[src/rtl/ahb_sram_slave.sv]
// AHB-lite style responder (8-bit data) mapping one address window onto a
// synchronous single-port SRAM, with programmable wait states and error replies.
module ahb_sram_slave #(
    parameter int                    ADDR_WID    = 24,
    parameter logic [ADDR_WID-1:0]   BASE_ADDR   = '0,
    parameter int                    MEM_AW      = 16,
    parameter int                    WAIT_CYCLES = 0,
    parameter int                    READ_ONLY   = 0
) (
    input  logic                clk,
    input  logic                hreset_n,
    input  logic                hsel,
    input  logic [ADDR_WID-1:0] haddr,
    input  logic                hwrite,
    input  logic                hburst,
    input  logic                htrans,
    input  logic [7:0]          hwdata,
    output logic                hready,
    output logic                hresp,
    output logic [7:0]          hrdata,
    output logic                mem_en,
    output logic                mem_we,
    output logic [MEM_AW-1:0]   mem_addr,
    output logic [7:0]          mem_wdata,
    input  logic [7:0]          mem_rdata
);

    typedef enum logic [2:0] {
        S_IDLE, S_WAIT, S_RD, S_RDATA, S_WR, S_ERR1, S_ERR2
    } state_t;

    state_t              state_q, state_d;
    logic [3:0]          cnt_q, cnt_d;
    logic [ADDR_WID-1:0] addr_q, addr_d;
    logic                write_q, write_d;
    logic                burst_q, burst_d;
    logic                vld_q, vld_d;
    logic                err_q, err_d;
    logic [7:0]          hrdata_q, hrdata_d;

    logic                can_accept;
    logic                acc_err;
    logic                acc_seq;
    logic [ADDR_WID-1:0] off_full;

    always_comb begin
        state_d    = state_q;
        cnt_d      = cnt_q;
        addr_d     = addr_q;
        write_d    = write_q;
        burst_d    = burst_q;
        vld_d      = vld_q;
        err_d      = err_q;
        hrdata_d   = hrdata_q;
        hready     = 1'b1;
        hresp      = 1'b0;
        hrdata     = hrdata_q;
        mem_en     = 1'b0;
        mem_we     = 1'b0;
        mem_addr   = '0;
        mem_wdata  = '0;
        can_accept = 1'b0;

        // Underflow of (haddr - base) lands in the upper bits, so one test covers both ends.
        off_full = haddr - BASE_ADDR;
        acc_err  = ((off_full >> MEM_AW) != '0) || (hwrite && (READ_ONLY != 0));
        acc_seq  = vld_q && !err_q && hburst && burst_q && (hwrite == write_q) &&
                   (haddr == addr_q + 1'b1);

        case (state_q)
            S_IDLE: can_accept = 1'b1;
            S_WAIT: begin
                hready = 1'b0;
                if (cnt_q <= 4'd1) begin
                    cnt_d   = '0;
                    state_d = write_q ? S_WR : S_RD;
                end else begin
                    cnt_d = cnt_q - 4'd1;
                end
            end
            S_RD: begin
                hready   = 1'b0;
                mem_en   = 1'b1;
                mem_addr = addr_q[MEM_AW-1:0] - BASE_ADDR[MEM_AW-1:0];
                state_d  = S_RDATA;
            end
            S_RDATA: begin
                hrdata     = mem_rdata;
                hrdata_d   = mem_rdata;
                can_accept = 1'b1;
                state_d    = S_IDLE;
            end
            S_WR: begin
                mem_en     = 1'b1;
                mem_we     = 1'b1;
                mem_addr   = addr_q[MEM_AW-1:0] - BASE_ADDR[MEM_AW-1:0];
                mem_wdata  = hwdata;
                can_accept = 1'b1;
                state_d    = S_IDLE;
            end
            S_ERR1: begin
                hready  = 1'b0;
                hresp   = 1'b1;
                state_d = S_ERR2;
            end
            S_ERR2: begin
                hresp      = 1'b1;
                can_accept = 1'b1;
                state_d    = S_IDLE;
            end
            default: state_d = S_IDLE;
        endcase

        // hready is high in every accepting state, so this is the bus handshake.
        if (can_accept && hsel && htrans) begin
            addr_d  = haddr;
            write_d = hwrite;
            burst_d = hburst;
            vld_d   = 1'b1;
            err_d   = acc_err;
            if (acc_err) begin
                state_d = S_ERR1;
            end else if (!acc_seq && (WAIT_CYCLES > 0)) begin
                state_d = S_WAIT;
                cnt_d   = 4'(WAIT_CYCLES);
            end else begin
                state_d = hwrite ? S_WR : S_RD;
            end
        end
    end

    always_ff @(posedge clk or negedge hreset_n) begin
        if (!hreset_n) begin
            state_q  <= S_IDLE;
            cnt_q    <= '0;
            addr_q   <= '0;
            write_q  <= 1'b0;
            burst_q  <= 1'b0;
            vld_q    <= 1'b0;
            err_q    <= 1'b0;
            hrdata_q <= '0;
        end else begin
            state_q  <= state_d;
            cnt_q    <= cnt_d;
            addr_q   <= addr_d;
            write_q  <= write_d;
            burst_q  <= burst_d;
            vld_q    <= vld_d;
            err_q    <= err_d;
            hrdata_q <= hrdata_d;
        end
    end

endmodule

[config.mk]
export PLATFORM = asap7
export DESIGN_NAME = ahb_sram_slave
export DESIGN_NICKNAME = d
export VERILOG_FILES = /design/src/rtl/ahb_sram_slave.sv
export SDC_FILE = /design/constraint.sdc
export NUM_CORES = 1
export LEC_CHECK = 0
export CAP_MARGIN = 10
export CORE_MARGIN = 2
export CORE_UTILIZATION = 60
export CORNER = BC
export CTS_CLUSTER_SIZE = 20
export DETAILED_ROUTE_END_ITERATION = 10
export DONT_BUFFER_PORTS = 1
export MAX_ROUTING_LAYER = M5
export PLACE_DENSITY = 0.86
export SETUP_SLACK_MARGIN = 5.0
export SYNTH_ARGS = -nofsm -noshare
export SYNTH_HDL_FRONTEND = slang
export SYNTH_SLANG_ARGS = --single-unit
[constraint.sdc]
# times in ps, capacitances in fF
create_clock -name clk -period 520 [get_ports clk]
set_input_delay 26 -clock clk [delete_from_list [all_inputs] [get_ports clk]]
set_output_delay 26 -clock clk [all_outputs]
set_load 1 [all_outputs]
Word-level counts from Yosys, hierarchy flattened --
Cells that the tools add are included.
Storage, ports and cells: register bits after elaboration 32, bits of input ports 46
Cells by class: add/sub/neg operators 1, order comparisons 1, equality and inequality tests 8, mux-type cells 15, reductions and logical operators 9
Operators with widths (number):
- nonzero test 24 bit | 1
- 2-to-1 mux 16 bit | 1
- 2-to-1 mux 8 bit | 2
- 2-to-1 mux 3 bit | 5
- one-hot mux 3 bit (4 select lines) | 1
- equality test 3 bit (second input constant) | 3
- equality test 3 x 2 -> 1 bit (second input constant) | 2
- 2-to-1 mux 1 bit | 5
- <= comparator 4 x 1 -> 1 bit (second input constant) | 1
- 2-to-1 mux 4 bit | 1
- OR reduction 2 bit | 2
- OR reduction 4 bit | 1
- subtractor 4 x 1 -> 4 bit (second input constant) | 1
- equality test 3 x 1 -> 1 bit (second input constant) | 1
- zero test 3 bit | 1
- != test 3 bit (second input constant) | 1
- OR reduction 3 bit | 1
- logical AND 1 bit | 2
- != test 2 bit (second input constant) | 1
- AND reduction 2 bit | 1

Logic depth before layout (Yosys ltp) --
Gate-level depths: netlist of run 1.
word-level depth 7, depth in mapped cells 7, mapped depth without buffers 4

Worst setup path before layout of run 1 --
No wires, ideal clock.
path type reg2out, start point reg state_q[2], end point out hrdata[5], data arrival time 162.4 ps, data required time 494.0 ps, setup slack 331.6 ps, stages on the path, launching flop included 7, path through DFFASRHQNx1 -> INVx4 -> OR3x1 -> BUFx3 -> BUFx2 -> NAND2x1 -> OA21x2
Between the ends: longest elaborated chain between the ends 2
RTL lines:
- start, declared | line 32 | state_t state_q, state_d;
- start signal, assigned | line 143 | state_q <= state_d;
- equality test 3 x 2 -> 1 bit | line 70 | case (state_q)
- 2-to-1 mux 8 bit
- end, declared | line 20 | output logic [7:0] hrdata,
No other way between the ends.

Final worst setup path of run 1 --
start point reg state_q[2], end point out mem_en
Between the ends: longest elaborated chain between the ends 3
RTL lines:
- equality test 3 bit / equality test 3 x 2 -> 1 bit (equally long branches) | line 70
- OR reduction 2 bit (no line) *
- 2-to-1 mux 1 bit * | line 70
- end, declared | line 21 | output logic mem_en,
Mark *: on every way between the ends. The rest lies on a longest branch, timed or not.

==> results of run 1 <==
metrics by stage:
step / worst slack, ps / cells / util / instance area [µm²] / hold WS, ps
2_1_floorplan: 332 / 215 / - / 27.3 / 9.10
3_3_place_gp: 293 / 249 / 0.680 / 27.4 / 10.3
3_5_place_dp: 287 / 249 / 0.680 / 27.4 / 10.3
4_1_cts: 263 / 267 / 0.723 / 29.1 / 0.313
5_1_grt: 253 / 268 / 0.725 / 29.2 / 0.0206
6_report: 262 / 268 / 0.725 / 29.2 / 0.174
synthesized netlist by cell type (all sizes together) (2+ instances only):
library cell | n | area share
OA211 | 20 | 0.090
NOR2 | 19 | 0.066
AND3 | 5 | 0.017
NAND2 | 10 | 0.034
DFFASRHQN | 32 | 0.47
AOI21 | 2 | 0.0090
BUF | 12 | 0.051
AO21 | 18 | 0.065
OAI21 | 2 | 0.0090
OR3 | 2 | 0.0067
INV | 26 | 0.048
AND2 | 12 | 0.040
OR4 | 5 | 0.020
OA21 | 13 | 0.051
critical path, cell delays in order (launching register included):
cell,delay [ps]
DFFASRHQNx1,65
INVx4,17
AND3x1,43
NOR2x2,43
INVx1,19
layout make-up:
class                   instances  share of cell area
clock buffers                   8              0.0345
flip-flops and latches         32               0.416
tie cells                      32              0.0480
repair buffers                 11              0.0275
well taps                      46              0.0460
multi-input cells             113               0.385
inverters                      26              0.0430
routing by layer:
layer,part of all wire,up-vias,GRT usage
M7,0,-,-
M6,0,0,-
M5,0.13,0,0.0436
M4,0.13,59,0.0428
M3,0.45,162,0.120
M2,0.29,929,0.115
M1,-,654,-
cell usage in the layout, fill, tap and decap left out, types with 2 or more instances in the layout:
cell,count
BUFx12,2
DFFASRHQNx1,32
TIEHIx1,32
AO21x2,8
AND2x2,12
INVx1,23
NAND2x1,10
AOI21x1,2
AO21x1,10
AND3x1,5
OR4x1,5
OA211x2,20
OA21x2,13
BUFx2,16
NOR2x1,18
OAI21x1,2
OR3x1,2
state kept, by name, indices dropped and copies added (netlist names):
register  cells
addr_q       16
cnt_q         4
hrdata_q      8
state_q       3
write_q       1
repair_timing:
item | 4_1_cts | 5_1_grt
hold endpoints to repair | 41 | 1
resized for setup | 0 | 0
endpoints found under the setup margin | 0 | 0
hold buffers | 10 | 1
power breakdown:
group	internal, mW	total, mW	switching, mW
registers	0.143	0.176	0.0335
clock network	0.0474	0.0794	0.0321
logic	0.0777	0.178	0.100
worst paths after layout:
check	start	end	cells past startpoint	slack [ps]
max	state_q[2]$_DFFE_PN0P_	mem_en	4	262
min in group clk	mem_rdata[7]	hrdata_q[7]$_DFF_PN0_	2	3
min	hreset_n	cnt_q[2]$_DFFE_PN0P_	1	0.2
min reg2reg	addr_q[8]$_DFFE_PN0P_	addr_q[8]$_DFFE_PN0P_	1	42
max in group asynchronous	hreset_n	addr_q[9]$_DFFE_PN0P_	1	495
max reg2reg	state_q[0]$_DFFE_PN0P_	addr_q[9]$_DFFE_PN0P_	4	276
cell families (layout without fill, tap and decap cells):
| logic type | after synthesis | in the layout |
|---|---|---|
| buffers and inverters | 38 | 45 |
| AOI/OAI and AO/OA | 56 | 56 |
| DFF | 32 | 32 |
| other | 1 | 32 |
| and+or+nand+nor | 57 | 57 |
==> results.cfg, run 1 <==
[grt]
grt_first_pass_wirelength_um = 923
overflow = 0
grt_pass1_vias = 1807
grt_usage = 0.0844
grt_max_degree = 33

[cts]
cts_setup_buffers = 0
ctsRootBufferMaster = BUFx2
clk_pin_slew_ps = 23
tritoncts = built
htreeDepth = 2
cts_made_buffers = 5
cts.sinks = 32
cts_buffer_depth = 2
insertion_delay_ps = 37

[drt]
vias = 1804
via_per_inst = 6.73
wl_per_cell_um = 2.24
first_pass_iters = 4
detail-route-antenna-nets = 0
wl_m3_um = 271
drt-m2-wl_um = 173
drt_iter0_markers = 24
wirelength_um = 600
wl_m4_um = 80
drcViolationCount = 0

[timing]
fmax_ghz = 3.88
post-route-period-util = 0.496
skew_ps = 3.41
rsz0062_at_grt = no
layout_min_cycle_time_ps = 258
slew-limit-headroom = 0.667
maxSlewViolCount = 0
worstMarginPinSlew_ps = 107
fin_setup_tns_ps = 0
setup_viol = 0
finalHoldViolations = 0

[setup_path]
cp.arrival_ps = 232
worstPathRequired_ps = 494
setup.worst_path.class = reg2out
startpoint_type = flop
cp-end-kind = output pin
cp_max_fo = 17

[yosys]
synth_cell_type_count = 27
ys_ff_latch = 32
syn_avg_cell_area_um2 = 0.141
synth_area_um2 = 26.0
synthXorXnorAreaFrac = 0
ys_warn_count = 1
yosys.area_share.adder = 0
synthSimpleGateAreaFrac = 0.201
synth_compound_area_frac = 0.231
synthFlopType = DFFASRHQNx1
syn_inst = 184
ys_async_sr_fraction = 1.00
synth_comb_area_leader = compound AO/OA/AOI/OAI gates
seq_area_frac_synth = 0.467

[status]
status = complete, no violations

[power]
finalPower_mw = 0.434
power.density_mw_per_mm2 = 14900
p_leak_nw = 13.6
ir_drop_mv = 4.67

[worst_hold_path]
min_path_type = in2async

[floorplan]
core_um2 = 40.2
rows = 23
initial_core_util = 0.646
ios = 82
die_x_um = 10.6
die-area_um2 = 112
die_height_um = 10.6

[flow_run]
drv_cap = 0

[place]
place.port_buffers = 0
dp_hpwl_um = 463
place_congestion = 0.661

[finish]
multiInputGateArea_um2 = 11.2
fillers = 195
antenna_cells = 0
seqCellArea_um2 = 12.1
final_nets = 267
drive_gt1_frac = 0.347
syn_to_final_growth_pct = 12.2
No activity file was read; power rests on OpenSTA's default activity.
==> run 2, diff against run 1 <==
- clock period: 520 -> 270 ps (I/O delays scaled with it)
==> run 2 against run 1 <==
  * Non-clock buffer count increased by 27
  * Final area increased by 5.9%
  * Critical path type unchanged
  * Largest cell class unchanged
  * Flip-flop and latch count unchanged
  * Highest routed layer unchanged
  * Critical endpoint is now mem_addr[1]
==> results.cfg, run 2 (synthesis gave the netlist of run 1 again) <==
[status]
status = complete, no violations

[finish]
postLayoutCellArea_um2 = 30.9
multiInputGateArea_um2 = 11.2
syn_to_final_growth_pct = 18.9
final_nets = 294
layout_commonest_cell = BUFx2
final_cell_mix = BUFx2, DFFASRHQNx1, TIEHIx1
seqCellArea_um2 = 12.1
drive_gt1_frac = 0.418
top_register = addr_q
antenna_cells = 0
fillers = 196
reg_top3 = addr_q x16, hrdata_q x8, cnt_q x4
largest_reg_flops = 16

[drt]
wirelength_um = 623
detail-route-antenna-nets = 0
vias = 1971
via_per_inst = 6.68
first_pass_iters = 2
drcViolationCount = 0
wl_per_cell_um = 2.11
drt_iter0_markers = 54

[setup_path]
setup.worst_path.class = reg2out
startpoint_type = flop
cp_max_fo = 17
worstPathRequired_ps = 257
r2r_slack_ps = 55
cp-end-kind = output pin
cp.arrival_ps = 233
r2r.worst_path.cells = 4

[power]
power.density_mw_per_mm2 = 27100
p_leak_nw = 14.6
ir_drop_mv = 8.25

[grt]
grt_max_degree = 33
grt_usage = 0.0894
overflow = 0
grt_first_pass_wirelength_um = 992
grt_pass1_vias = 2002

[floorplan]
die_x_um = 10.6
core_um2 = 40.2
initial_core_util = 0.646
die-area_um2 = 112
rows = 23
ios = 82
die_height_um = 10.6

[cts]
cts.sinks = 32
insertion_delay_ps = 38
clk_pin_slew_ps = 21
ctsRootBufferMaster = BUFx2
tritoncts = built
cts_hold_buffers = 37
cts_setup_buffers = 0
cts_buffer_depth = 2
cts_made_buffers = 5
htreeDepth = 2
post_cts_resized = 0

[place]
dp_hpwl_um = 476
place.port_buffers = 0
place_ws_ps = 60.4
dpl-instance-area_um2 = 27.4
place_congestion = 0.649

[timing]
post-route-period-util = 0.912
layout_min_cycle_time_ps = 246
fmax_ghz = 4.06
fin_setup_tns_ps = 0
finalHoldViolations = 0
skew_ps = 3.39
worstMarginPinSlew_ps = 108
worst_slack_ps = 23.8
setup_viol = 0
rsz0062_at_grt = no
slew-limit-headroom = 0.663
maxSlewViolCount = 0

[worst_hold_path]
min_path_type = in2async

[flow_run]
drv_cap = 0
[run 2: per-stage QoR]
| step | utilization | power [mW] | hold WS (ps) | std cells |
|---|---|---|---|---|
| after floorplan | - | 0.680 | -3.40 | 215 |
| after global placement | 0.682 | 0.675 | -2.16 | 250 |
| after detailed placement | 0.682 | 0.683 | -2.24 | 250 |
| after CTS | 0.767 | 0.838 | 2.34 | 295 |
| after global routing | 0.767 | 0.868 | 0.297 | 295 |
| final | 0.767 | 0.836 | 1.09 | 295 |
[run 2: per-layer routing]
| metal | GRT usage | vias to the layer above | wire, µm |
|---|---|---|---|
| M5 | 0.0451 | 0 | 71 |
| M4 | 0.0431 | 62 | 80 |
| M1 | - | 708 | - |
| M7 | - | - | 0 |
| M6 | - | 0 | 0 |
| M3 | 0.135 | 155 | 293 |
| M2 | 0.116 | 1046 | 176 |
[run 2: cell type report]
type                       count  area share
inverter                      26      0.0406
tap                           46      0.0434
clock inverter                 1     0.00236
tie                           32      0.0453
clock buffer                   7      0.0217
sequential                    32       0.393
timing repair buffer          38      0.0902
multi-input combinational    113       0.364
[run 2: critical path, cell delays in order (launching register included)]
cell         delay (ps)
DFFASRHQNx1          65
INVx4                17
AND3x1               42
NOR2x2               42
NOR2x1               18
[run 2: path summary, 6_finish.rpt]
path	start	endpoint
worst max-delay path	state_q[2]$_DFFE_PN0P_	mem_addr[1]
worst min-delay path	hreset_n	cnt_q[2]$_DFFE_PN0P_
worst max register to register	state_q[2]$_DFFE_PN0P_	write_q$_DFFE_PN0P_
worst min register to register	addr_q[8]$_DFFE_PN0P_	addr_q[8]$_DFFE_PN0P_
max in group asynchronous	hreset_n	addr_q[12]$_DFFE_PN0P_
min in group clk	mem_rdata[7]	hrdata_q[7]$_DFF_PN0_
[run 2: where the power goes]
group | switching [mW] | internal [mW]
sequential | 0.0640 | 0.276
clock | 0.0613 | 0.0564
combinational | 0.203 | 0.176
total | 0.328 | 0.508
==> run 3, diff against run 2 <==
- HOLD_SLACK_MARGIN: unset -> 5.0
==> run 3 against run 2 <==
  * Non-clock buffer count is 9 higher
  * Global-route usage up 0.24 points
  * Sequential power is essentially flat
  * Count of clock-buffer cells in the layout unchanged
  * Wire length up 2.6%
  * Final area grew 2.1%
  * Total power rose by 0.34%
==> results.cfg, run 3 (synthesis gave the netlist of run 1 again) <==
[cts]
htreeDepth = 2
insertion_delay_ps = 38
ctsRootBufferMaster = BUFx2
cts_made_buffers = 5
cts_buffer_depth = 2
cts_setup_buffers = 0
clk_pin_slew_ps = 21
cts.sinks = 32
tritoncts = built

[floorplan]
core_um2 = 40.2
rows = 23
ios = 82
initial_core_util = 0.646
die_height_um = 10.6
die-area_um2 = 112
die_x_um = 10.6

[setup_path]
cp_num_cells = 4
crit_slowest_cell = DFFASRHQNx1
crit_chain = INVx4 > AND3x1 > NOR2x2 > NOR2x1
cpPeakStageDelay_ps = 65
cp-end-kind = output pin
r2r_end = write_q$_DFFE_PN0P_
r2r.worst_path.cells = 4
cp.arrival_ps = 234
reg2reg_from = state_q[2]$_DFFE_PN0P_
worstPathRequired_ps = 257
cp_max_fo = 17
path_buf_inv = 1
path_delay_family = simple AND/OR/NAND/NOR gates
setup.worst_path.class = reg2out
startpoint_type = flop
r2r_slack_ps = 56

[drt]
drcViolationCount = 0
first_pass_iters = 4
wl_m4_um = 79
vias = 2001
drt-m2-wl_um = 178
via_per_inst = 6.58
detail-route-antenna-nets = 0
wl_per_cell_um = 2.10
drt_iter0_markers = 56
wirelength_um = 639
wl_m3_um = 308

[finish]
fin_cells = 304
final_nets = 303
top_register = addr_q
largest_reg_flops = 16
antenna_cells = 0
final_cell_mix = BUFx2, DFFASRHQNx1, TIEHIx1
drive_gt1_frac = 0.438
seqCellArea_um2 = 12.1
multiInputGateArea_um2 = 11.2
finish.utilization = 0.784
fillers = 188
layout_commonest_cell = BUFx2
syn_to_final_growth_pct = 21.4
reg_top3 = addr_q x16, hrdata_q x8, cnt_q x4

[power]
power_frac_clock = 0.140
power_frac_comb = 0.454
seq_power_share = 0.405
power.internal_mw = 0.510
ir_drop_mv = 8.25
p_sw_mw = 0.329
sw_frac_of_total = 0.392
power.density_mw_per_mm2 = 26600
p_leak_nw = 15.0

[flow_run]
drv_cap = 0

[timing]
finalHoldViolations = 0
setup_viol = 0
layout_min_cycle_time_ps = 247
fin_setup_tns_ps = 0
worstMarginPinSlew_ps = 103
maxSlewViolCount = 0
slew-limit-headroom = 0.679
whs_ps = 7.31
rsz0062_at_grt = no
skew_ps = 3.21
post-route-period-util = 0.915
fmax_ghz = 4.05

[worst_hold_path]
min_path_type = in2reg
hold-path-endpoint = state_q[2]$_DFFE_PN0P_
worstHoldStart = hwrite
hold_path_depth = 4

[place]
place_congestion = 0.649
dp_hpwl_um = 476
place.port_buffers = 0
place_inst = 250

[status]
status = complete, no violations

[grt]
overflow = 0
grt_max_degree = 33
grt_first_pass_wirelength_um = 1020
grt_usage = 0.0918
grt_pass1_vias = 2040
run 3: cell count changes in the layout (fill, tap and decap cells not counted):
cell,change
BUFx2,+9
run 3: how the worst max path moves through the flow:
stage                      startpoint                     to  slack (ps)
6_report       state_q[2]$_DFFE_PN0P_            mem_addr[1]          23
4_1_cts        state_q[2]$_DFFE_PN0P_                 mem_en          24
5_1_grt        state_q[2]$_DFFE_PN0P_           mem_addr[14]          14
3_5_place_dp   state_q[2]$_DFFE_PN0P_    write_q$_DFFE_PN0P_          60
3_3_place_gp   state_q[2]$_DFFE_PN0P_  addr_q[9]$_DFFE_PN0P_          64
2_1_floorplan  state_q[2]$_DFFE_PN0P_    write_q$_DFFE_PN0P_          90
run 3: area by class of cell:
class / instances / share of cell area
Tap cell: 46 / 0.0425
Clock inverter: 1 / 0.00231
Multi-Input combinational cell: 113 / 0.356
Clock buffer: 7 / 0.0213
Sequential cell: 32 / 0.385
Inverter: 26 / 0.0398
Tie cell: 32 / 0.0444
Timing Repair Buffer: 47 / 0.109
run 3: routing by layer:
layer	part of all wire	vias to the layer above	track usage
M1	-	726	-
M7	0	-	-
M4	0.12	65	0.0442
M5	0.11	0	0.0443
M6	0	0	-
M2	0.28	1056	0.117
M3	0.48	154	0.142
run 3: worst reg2reg max path: cells and delay by family, from the launching register on:
| family | cells | stage delay, ps |
|---|---|---|
| AO/OA/AOI/OAI | 3 | 121 |
| flip-flops | 1 | 65 |
| buffers and inverters | 1 | 15 |
run 3: stage by stage:
step | area, µm² | power, mW | worst slack [ps]
after detailed placement | 27.4 | 0.683 | 60.4
after global placement | 27.4 | 0.675 | 64.3
after global routing | 31.5 | 0.871 | 14.3
after floorplan | 27.3 | 0.680 | 89.7
after CTS | 31.5 | 0.841 | 24.3
final | 31.5 | 0.839 | 22.8
run 3: timing repair:
action	in CTS	in global routing
endpoints found under the hold margin	58	0
gates resized for setup	0	0
hold buffers	46	0
setup endpoints to repair	0	0
run 3: power by group through the flow:
stage,combinational (mW),clock (mW),sequential [mW]
after floorplan,0.348,0,0.331
final,0.381,0.118,0.340
after global placement,0.332,0,0.343
after detailed placement,0.338,0,0.345
after CTS,0.383,0.118,0.340
after global routing,0.402,0.124,0.345
